<file path="config.mk">
export PLATFORM = asap7
export DESIGN_NAME = bytecode_loader
export DESIGN_NICKNAME = d
export VERILOG_FILES = /design/src/rtl/loader_pkg.sv /design/src/rtl/loader_run_monitor.sv /design/src/rtl/bytecode_loader.sv
export SDC_FILE = /design/constraint.sdc
export NUM_CORES = 1
export LEC_CHECK = 0
export BUFFER_PORTS_ARGS = -buffer_cell BUFx2_ASAP7_75t_R
export CORE_MARGIN = 2.5
export CORE_UTILIZATION = 61
export CORNER = WC
export DETAILED_ROUTE_END_ITERATION = 7
export PLACE_DENSITY = 0.85
export SLEW_MARGIN = 20
export SYNTH_ARGS = -nofsm -noshare
export SYNTH_HDL_FRONTEND = slang
export SYNTH_SLANG_ARGS = --single-unit
</file>
<file path="constraint.sdc">
# times in ps, capacitances in fF
create_clock -name clk -period 994 [get_ports clk]
set_input_delay 49.7 -clock clk [delete_from_list [all_inputs] [get_ports clk]]
set_output_delay 49.7 -clock clk [all_outputs]
set_load 2 [all_outputs]
</file>
<file path="src/rtl/loader_pkg.sv">
// loader_pkg: shared state encoding and default parameters for the bytecode loader
package loader_pkg;
    typedef enum logic [2:0] {LOAD, TERM, WAIT, RUN, DONE} state_t;
    localparam logic [7:0] HALT_OP_DEFAULT = 8'hFF;
    localparam int DEPTH_DEFAULT = 1024;
endpackage

</file>
<file path="src/rtl/loader_run_monitor.sv">
// loader_run_monitor: RUN-phase completion detector (running seen, then dropped) and timeout counter
module loader_run_monitor #(
    parameter int RUN_TIMEOUT = 65535
) (
    input  logic clk,
    input  logic rst,
    input  logic run,
    input  logic cpu_running,
    output logic run_complete,
    output logic run_timeout
);
    localparam int TW = $clog2(RUN_TIMEOUT + 1);
    logic [TW-1:0] cnt;
    logic seen_running;
    always_ff @(posedge clk) begin
        if (rst || !run) begin
            cnt <= '0;
            seen_running <= 1'b0;
        end else begin
            cnt <= cnt + 1'b1;
            seen_running <= seen_running | cpu_running;
        end
    end
    // cnt holds the number of RUN cycles already completed
    assign run_complete = run && seen_running && !cpu_running;
    assign run_timeout = run && cnt == TW'(RUN_TIMEOUT - 1);
endmodule

</file>
<file path="src/rtl/bytecode_loader.sv">
// bytecode_loader: streams a program into program memory, appends the halt
// terminator, then starts the CPU and supervises its run
module bytecode_loader
    import loader_pkg::*;
#(
    parameter int DEPTH = DEPTH_DEFAULT,
    parameter int ADDR_W = $clog2(DEPTH),
    parameter logic [7:0] HALT_OP = HALT_OP_DEFAULT,
    parameter int START_DELAY = 4,
    parameter int RUN_TIMEOUT = 65535
) (
    input  logic              clk,
    input  logic              rst,
    input  logic              in_valid,
    input  logic [7:0]        in_data,
    input  logic              in_last,
    output logic              in_ready,
    output logic              mem_we,
    output logic [ADDR_W-1:0] mem_addr,
    output logic [7:0]        mem_wdata,
    output logic              cpu_enable,
    input  logic              cpu_running,
    output logic [ADDR_W:0]   load_count,
    output logic              done,
    output logic              overflow,
    output logic              timeout
);
    localparam int DW = $clog2(START_DELAY + 1);
    localparam logic [ADDR_W:0] LAST_SLOT = (ADDR_W + 1)'(DEPTH - 1);
    state_t state, nxt;
    logic [DW-1:0] dly;
    logic hs, full, wr, run_complete, run_timeout;
    // the final slot is reserved for the terminator, so the payload stops one short
    assign full = load_count == LAST_SLOT;
    assign in_ready = !rst && state == LOAD && !full;
    assign hs = in_valid && in_ready;
    assign wr = hs || state == TERM;
    loader_run_monitor #(.RUN_TIMEOUT(RUN_TIMEOUT)) u_mon (
        .clk(clk),
        .rst(rst),
        .run(state == RUN),
        .cpu_running(cpu_running),
        .run_complete(run_complete),
        .run_timeout(run_timeout)
    );
    always_ff @(posedge clk) begin
        state <= rst ? LOAD : nxt;
    end
    always_comb begin
        nxt = state;
        case (state)
            LOAD: nxt = (hs && in_last) || full ? TERM : LOAD;
            TERM: nxt = WAIT;
            WAIT: nxt = dly == DW'(START_DELAY) ? RUN : WAIT;
            RUN:  nxt = run_complete || run_timeout ? DONE : RUN;
            default: nxt = DONE;
        endcase
    end
    // WAIT spans START_DELAY+1 cycles so enable trails the visible terminator write by that much
    always_ff @(posedge clk) begin
        if (rst) begin
            mem_we <= 1'b0;
            mem_addr <= '0;
            mem_wdata <= '0;
            cpu_enable <= 1'b0;
            load_count <= '0;
            done <= 1'b0;
            overflow <= 1'b0;
            timeout <= 1'b0;
            dly <= '0;
        end else begin
            mem_we <= wr;
            if (wr) begin
                mem_addr <= load_count[ADDR_W-1:0];
                mem_wdata <= state == TERM ? HALT_OP : in_data;
            end
            load_count <= load_count + (ADDR_W + 1)'(hs);
            dly <= state == WAIT ? dly + 1'b1 : '0;
            cpu_enable <= nxt == RUN;
            done <= nxt == DONE;
            overflow <= overflow || (state == LOAD && full && in_valid);
            timeout <= timeout || (run_timeout && !run_complete);
        end
    end
endmodule
</file>
---- Word-level counts from Yosys, hierarchy flattened ----
Index checks and enable logic that the tools add are counted.
storage, ports and cells
  input bits .............................. 13
  logic and storage cells ................. 53
  register bits ........................... 57
  output and inout bits ................... 35
cells by class
  bitwise gates (word level) .............. 2
  mux-type cells .......................... 5
  add/subtract/negate cells ............... 3
  reduce and logical (&&, ||, !) cells .... 23
  eq/ne operators ......................... 8
operator list
  operator                 count
  $add A16 B1 Y16 const B  1
  $eq A16 B16 Y1 const B   1
  $pmux W3 S4              1
  $add A11 B1 Y11          1
  $eq A11 B10 Y1 const B   1
  $logic_and A1 B1 Y1      10
  $eq A3 B2 Y1 const B     3
  $mux W8                  1
  $eq A3 B3 Y1 const B     2
  $logic_or A1 B1 Y1       6
  $logic_not A1 Y1         5
  $add A3 B1 Y3 const B    1
  $eq A3 B1 Y1 const B     1
  $logic_not A3 Y1         1
  $mux W3                  1
  $mux W1                  2
  $reduce_or A2 Y1         1
  $not A1 Y1               1
  $or A1 B1 Y1             1

---- Longest topological paths before layout ----
Gate-level depths: netlist (run 1).
  depth after elaboration ................. 9
  gate-level depth with buffers ........... 7
  depth with buffers taken out ............ 4

---- Cells and area by module ----
From an unflattened synthesis (run 1), not the netlist that was laid out.
unflattened totals
  cells, all modules ...................... 301
  area total of the unflattened synthesis .. 40.489 µm²
by module, submodules not included
  module              cells each  sequential area each (µm²)  times used  area each (µm²)
  bytecode_loader     222         11.372                      1           29.554
  loader_run_monitor  79          4.957                       1           10.935

---- Worst setup path before layout (run 1) ----
Ideal clock, no wire load.
  path kind ............................... register to output
  start point ............................. register load_count[4]
  end point ............................... output in_ready
  slack ................................... 533.7 ps
  cell stages (with the launch flop) ...... 6
  data required time ...................... 944.3 ps
  arrival time ............................ 410.6 ps
  path buffers ............................ 2
  path through ............................ DFFHQNx1 > OR4x1 > OR5x1 > BUFx3 > BUFx2 > AND2x2
on the way
  word-level cells in the longest chain between the ends .. 3
RTL lines
  element                 line                   RTL
  from (decl)             bytecode_loader.sv:23  output logic [ADDR_W:0] load_count,
  from (signal assigned)  bytecode_loader.sv:77  load_count <= load_count + (ADDR_W + 1)'(hs);
  $eq A11 B10 Y1          bytecode_loader.sv:34  assign full = load_count == LAST_SLOT;
  $logic_not A1 Y1        bytecode_loader.sv:35  assign in_ready = !rst && state == LOAD && !full;
  $logic_and A1 B1 Y1     bytecode_loader.sv:35
  to (decl)               bytecode_loader.sv:17  output logic in_ready,
Every way passes these cells.

---- Final worst setup path (run 1) ----
Ends and elaborated chain as after synthesis.

==> results of run 1 <==
==> worst max-delay path: cells and delay by family (launching register included) <==
kind | cells | cell delay (ps)
buf+inv | 2 | 135
simple gates | 3 | 241
flops | 1 | 129
==> layout by cell type (no fill, tap or decap), types with 2 or more instances in the layout <==
master / synthesis / final
INVx1: 41 / 41
OR3x1: 16 / 16
AND3x1: 22 / 22
BUFx2: 20 / 54
AO32x1: 11 / 11
OR5x1: 5 / 5
AND4x1: 5 / 5
XOR2x2: 2 / 2
OA21x2: 15 / 15
AOI21x1: 15 / 15
OR4x1: 7 / 7
AOI221x1: 10 / 10
NOR2x1: 9 / 9
AO21x1: 5 / 5
NAND3x1: 2 / 2
NOR3x1: 4 / 4
OAI21x1: 8 / 8
AND2x2: 17 / 17
OA211x2: 4 / 4
NAND2x1: 11 / 11
DFFHQNx1: 56 / 56
OR2x2: 10 / 10
AND5x1: 5 / 5
==> power by group through the flow <==
stage	combinational, uW	clock (uW)	sequential, uW
after CTS	12.9	23.5	56.5
after global routing	13.4	25.0	56.8
after global placement	12.6	0	58.6
after floorplan	10.1	0	58.3
after detailed placement	12.8	0	58.7
final	12.7	23.1	56.5
==> area by class of cell <==
cell class	instances	area share (%)
multi-input cells	185	45.3
flip-flops and latches	56	37.1
repair buffers	49	8.12
inverters	41	4.08
well taps	58	3.84
clock buffers	6	1.09
clock inverters	2	0.398
==> per-stage QoR <==
step	utilization, %	power [uW]
2_1_floorplan	-	68.4
3_3_place_gp	68.7	71.2
3_5_place_dp	68.7	71.4
4_1_cts	69.8	92.9
5_1_grt	69.8	95.2
6_report	69.8	92.3
==> state kept, by name, summed over array words and instances (netlist names) <==
register / cells
cpu_enable: 1
dly: 3
load_count: 11
mem_addr: 10
mem_wdata: 8
mem_we: 1
overflow: 1
state: 3
timeout: 1
u_mon.cnt: 16
u_mon.seen_running: 1
==> per-layer routing <==
layer	up-vias	track usage (%)
M1	1130	-
M2	1448	11.9
M3	148	9.33
M4	26	3.16
M5	0	1.92
M6	0	0
M7	-	0
==> Yosys cell counts <==
cell and count:
AND2x2 17, AND3x1 22, AND4x1 5, AND5x1 5
AO21x1 5, AO31x2 1, AO32x1 11, AOI21x1 15
AOI221x1 10, BUFx2 20, BUFx3 3, BUFx6f 1
DFFHQNx1 56, INVx1 41, NAND2x1 11, NAND3x1 2
NOR2x1 9, NOR3x1 4, OA211x2 4, OA21x2 15
OAI21x1 8, OR2x2 10, OR3x1 16, OR4x1 7
OR5x1 5, XNOR2x2 1, XOR2x2 2
==> worst paths after layout <==
check	start	endpoint	slack [ps]
worst max-delay path	load_count[4]$_SDFF_PP0_	in_ready	345
worst min-delay path	in_last	state[0]$_SDFF_PP0_	7
worst max register to register	load_count[4]$_SDFF_PP0_	mem_addr[7]$_SDFFE_PP0P_	397
worst min register to register	timeout$_SDFF_PP0_	timeout$_SDFF_PP0_	76
==> kinds of logic after synthesis <==
logic type             Yosys count  share of synthesized area [%]
AND/OR/NAND/NOR                113                           27.0
AO/OA/AOI/OAI                   69                           21.7
buffers and inverters           65                           9.16
flip-flops                      56                           40.9
XOR/XNOR                         3                           1.20
==> results.py, run 1 <==
metrics = {
    "timing": {
        "period_needed_ps": 649,
        "worstMarginPinSlew_ps": 236,
        "rsz0062_at_grt": "no",
        "hold-worst-slack_ps": 7.12,
        "setup-tns-final_ps": 0,
        "setup_ws_ps": 345,
        "skew_ps": 10.7,
        "hold_viol_final": 0,
        "slew_headroom_pct": 26.2,
        "max_freq_mhz": 1540,
        "maxSlewViolCount": 0,
        "finalCritPeriodShare_pct": 65.2,
        "setup_viol_count_final": 0,
    },
    "setup_path": {
        "max_stage_delay_ps": 129,
        "slowest_stage": "DFFHQNx1",
        "end_kind": "primary output",
        "cp_max_fo": 34,
        "crit_chain": "OR4x1, OR5x1, BUFx2, AND2x2, BUFx2",
        "start_kind": "register",
        "cp_data_arrival_time_ps": 599,
        "worstRegToRegCells": 5,
        "crit_top_cell": "BUFx2",
        "timing.setup.critical_path_class": "register to primary output",
        "required_ps": 944,
    },
    "power_and_ir_drop": {
        "p_int_uw": 67.3,
        "p_comb_share_pct": 13.7,
        "irDropWorstVdd_mv": 0.696,
        "pwr-share-clk_pct": 25.0,
        "switching_share_pct": 26.5,
        "power.switching_uw": 24.4,
        "leakage_uw": 0.528,
        "p_per_area_nw_per_um2": 2100,
        "power_frac_seq_pct": 61.3,
    },
    "synthesis": {
        "synth.area.top_cells": "DFFHQNx1 (41%), AOI221x1 (5.1%), AND3x1 (4.8%), INVx1 (4.5%), AOI21x1 (4.4%)",
        "synth_area_leader_cell": "DFFHQNx1",
        "synth.avg_cell_area_um2": 0.131,
        "yosys.area.top_type_share_pct": 40.9,
        "ys.warnings.count": 1,
        "syn_inst": 306,
        "ys_seq_elements": 56,
        "synth_seq_area_share_pct": 40.9,
        "syn-cell-area_um2": 39.9,
        "synthesis.nets": 319,
        "synth_cell_types": 27,
    },
    "floorplan": {
        "io_pins": 48,
        "row_count": 29,
        "initial_utilization_pct": 63.4,
        "fp.dieArea_um2": 171,
        "fp.coreArea_um2": 63.0,
        "die_h_um": 13.1,
        "die_x_um": 13.1,
    },
    "cts": {
        "cts_made_buffers": 5,
        "clkTransAtPathRegs_ps": 78,
        "insertion_delay_ps": 90,
        "cts_hold_buf": 1,
        "cts_resized": 0,
        "cts_root_buf": "BUFx2",
        "htree_levels": 2,
        "clk_path_buf_depth": 2,
        "cts_tree": "done",
        "cts_sinks": 56,
        "cts_setup_buffers": 0,
    },
    "placement": {
        "place_area_um2": 43.3,
        "pre_cts_ws_ps": 384,
        "dp_hpwl_um": 579,
        "gp_congestion": 0.563,
        "place_inst": 388,
        "port-buffer-count": 47,
    },
    "detailed_routing": {
        "m2_length_um": 291,
        "drtIter0Drc": 105,
        "drt_pass1_iterations": 4,
        "wirelength_um": 750,
        "drc": 0,
        "ant_nets": 0,
        "post_drt_wl_per_cell_um": 1.89,
        "viasPerCell": 6.93,
        "highest_layer": "M5",
        "via_count": 2752,
        "dr_wl_m3_um": 322,
        "route.m4.wl_um": 100,
    },
    "grt": {
        "grt_pass1_wl_um": 1200,
        "grt_pass1_vias": 2533,
        "grt_use_total_pct": 5.35,
        "grt_max_degree": 35,
        "grt-ovfl-total": 0,
    },
    "finish": {
        "finalNonFillerCells": 397,
        "syn_to_final_growth_pct": 10.1,
        "nFillCells": 330,
        "insertedDiodeCount": 0,
        "multi_input_area_um2": 19.9,
        "layout-drive-gt1-share_pct": 31.6,
        "fin_nets": 351,
        "fin_area_um2": 44.0,
        "seq_area_um2": 16.3,
    },
    "status": {
        "status": "finished, final reports clean",
    },
    "worst_hold_path": {
        "hold_path.class": "input port to register",
        "min_delay_path_depth": 3,
    },
    "run": {
        "drv_cap": 0,
    },
}
Note: power is estimated with default switching activity, not from simulation.
==> run 2, diff against run 1 <==
--- a/config.mk
+++ b/config.mk
@@ -7,10 +7,10 @@
 export LEC_CHECK = 0
 export BUFFER_PORTS_ARGS = -buffer_cell BUFx2_ASAP7_75t_R
 export CORE_MARGIN = 2.5
-export CORE_UTILIZATION = 61
+export CORE_UTILIZATION = 51
 export CORNER = WC
 export DETAILED_ROUTE_END_ITERATION = 7
-export PLACE_DENSITY = 0.85
+export PLACE_DENSITY = 0.76
 export SLEW_MARGIN = 20
 export SYNTH_ARGS = -nofsm -noshare
 export SYNTH_HDL_FRONTEND = slang
==> constraint.sdc (replaced) <==
# times in ps, capacitances in fF
create_clock -name clk -period 540 [get_ports clk]
set_input_delay 27 -clock clk [delete_from_list [all_inputs] [get_ports clk]]
set_output_delay 27 -clock clk [all_outputs]
set_load 2 [all_outputs]
==> run 2 against run 1 <==
Compared with the run above:
- clock skew rose by 0.60 ps
- count of clock-buffer cells in the layout rose by 1
- clock power rose to 2.6 times the previous value
- largest cell class unchanged
- hold slack got worse by 0.29 ps
- critical path type unchanged
==> results.py, run 2 (synthesis gave the netlist of run 1 again) <==
metrics = {
    "status": {
        "status": "finished, final reports clean",
    },
    "timing": {
        "skew_ps": 11.3,
        "max_freq_mhz": 1990,
        "rsz0062_at_grt": "no",
        "maxSlewViolCount": 0,
        "finalCritPeriodShare_pct": 92.9,
        "setup_viol_count_final": 0,
        "setup-tns-final_ps": 0,
        "setup_ws_ps": 38.6,
        "worstMarginPinSlew_ps": 179,
        "hold_viol_final": 0,
        "period_needed_ps": 501,
        "hold-worst-slack_ps": 6.83,
        "slew_headroom_pct": 44.1,
    },
    "detailed_routing": {
        "route.m4.wl_um": 72,
        "post_drt_wl_per_cell_um": 1.79,
        "drc": 0,
        "drtIter0Drc": 65,
        "viasPerCell": 6.62,
        "via_count": 2860,
        "m2_length_um": 315,
        "drt_pass1_iterations": 4,
        "ant_nets": 0,
        "wirelength_um": 772,
        "dr_wl_m3_um": 358,
    },
    "setup_path": {
        "max_stage_delay_ps": 98,
        "worstRegToRegCells": 5,
        "cp_max_fo": 24,
        "start_kind": "register",
        "end_kind": "primary output",
        "crit_chain": "OR4x1, OR5x2, BUFx6f, AND2x2, BUFx2",
        "cp_data_arrival_time_ps": 474,
        "timing.setup.critical_path_class": "register to primary output",
        "required_ps": 513,
        "slowest_stage": "DFFHQNx1",
    },
    "cts": {
        "insertion_delay_ps": 90,
        "clk_path_buf_depth": 2,
        "cts_root_buf": "BUFx2",
        "cts_tree": "done",
        "cts_sinks": 56,
        "clkTransAtPathRegs_ps": 81,
        "htree_levels": 2,
        "cts_made_buffers": 5,
    },
    "floorplan": {
        "die_x_um": 13.8,
        "die_h_um": 13.8,
        "io_pins": 48,
        "initial_utilization_pct": 52.5,
        "fp.coreArea_um2": 76.0,
        "fp.dieArea_um2": 192,
        "row_count": 32,
    },
    "finish": {
        "syn_to_final_growth_pct": 17.2,
        "utilization_pct": 61.5,
        "final_cell_mix": "BUFx2 (82), DFFHQNx1 (56), INVx1 (41)",
        "top_regs": "u_mon.cnt x16, load_count x11, mem_addr x10",
        "insertedDiodeCount": 0,
        "nFillCells": 412,
        "fin_nets": 380,
        "largest_reg_flops": 16,
        "final_common_cell": "BUFx2",
        "layout-drive-gt1-share_pct": 37.2,
        "top_register": "u_mon.cnt",
    },
    "grt": {
        "grt_max_degree": 25,
        "grt_pass1_vias": 2722,
        "grt_pass1_wl_um": 1280,
        "grt_use_total_pct": 4.86,
        "grt-ovfl-total": 0,
    },
    "placement": {
        "gp_congestion": 0.562,
        "port-buffer-count": 47,
        "dp_hpwl_um": 582,
        "pre_cts_ws_ps": 53.9,
    },
    "power_and_ir_drop": {
        "irDropWorstVdd_mv": 2.05,
        "power.total_uw": 188,
        "p_per_area_nw_per_um2": 4020,
        "leakage_uw": 0.578,
    },
    "worst_hold_path": {
        "min_delay_path_depth": 5,
        "hold_path.class": "input port to register",
    },
    "run": {
        "drv_cap": 0,
    },
}
[run 2: final timing paths]
path	startpoint	to	slack (ps)
setup / recovery	load_count[5]$_SDFF_PP0_	in_ready	39
hold / removal	cpu_running	timeout$_SDFF_PP0_	7
setup reg to reg	load_count[5]$_SDFF_PP0_	mem_addr[7]$_SDFFE_PP0P_	59
hold reg to reg	timeout$_SDFF_PP0_	timeout$_SDFF_PP0_	76
[run 2: per-stage QoR]
step	cells	area [um2]
after floorplan	306	39.9
after global placement	404	44.2
after detailed placement	404	44.2
after CTS	432	46.8
after global routing	432	46.8
final	432	46.8
[run 2: layout make-up]
| type | count | area (um2) | area share, % |
|---|---|---|---|
| Timing Repair Buffer | 78 | 5.76 | 12.3 |
| Sequential cell | 56 | 16.3 | 34.9 |
| Tap cell | 64 | 1.87 | 3.99 |
| Inverter | 41 | 1.79 | 3.83 |
| Multi-Input combinational cell | 185 | 20.0 | 42.7 |
| Clock inverter | 1 | 0.0729 | 0.156 |
| Clock buffer | 7 | 1.01 | 2.15 |
[run 2: power by group]
group	internal, uW	total (uW)	switching (uW)	leakage [uW]
sequential	101	103	1.99	0.145
combinational	12.2	25.5	12.9	0.413
clock	28.9	59.5	30.6	0.0199
[run 2: routing by layer]
layer | share of wire (%) | track usage, %
M7 | 0 | 0
M6 | 0 | 0
M5 | 3.4 | 1.47
M4 | 9.3 | 2.01
M3 | 46 | 9.40
M2 | 41 | 10.7
[run 2: critical path: cells and delay by family (launching register included)]
family	cells	cell delay [ps]
buf+inv	2	81
simple gates	3	201
flops	1	98
[run 2: timing repair]
item,CTS,global route
gates resized for setup,1,0
hold buffers,14,0
hold endpoints to repair,15,0
setup endpoints to repair,1,0
setup buffers,6,0
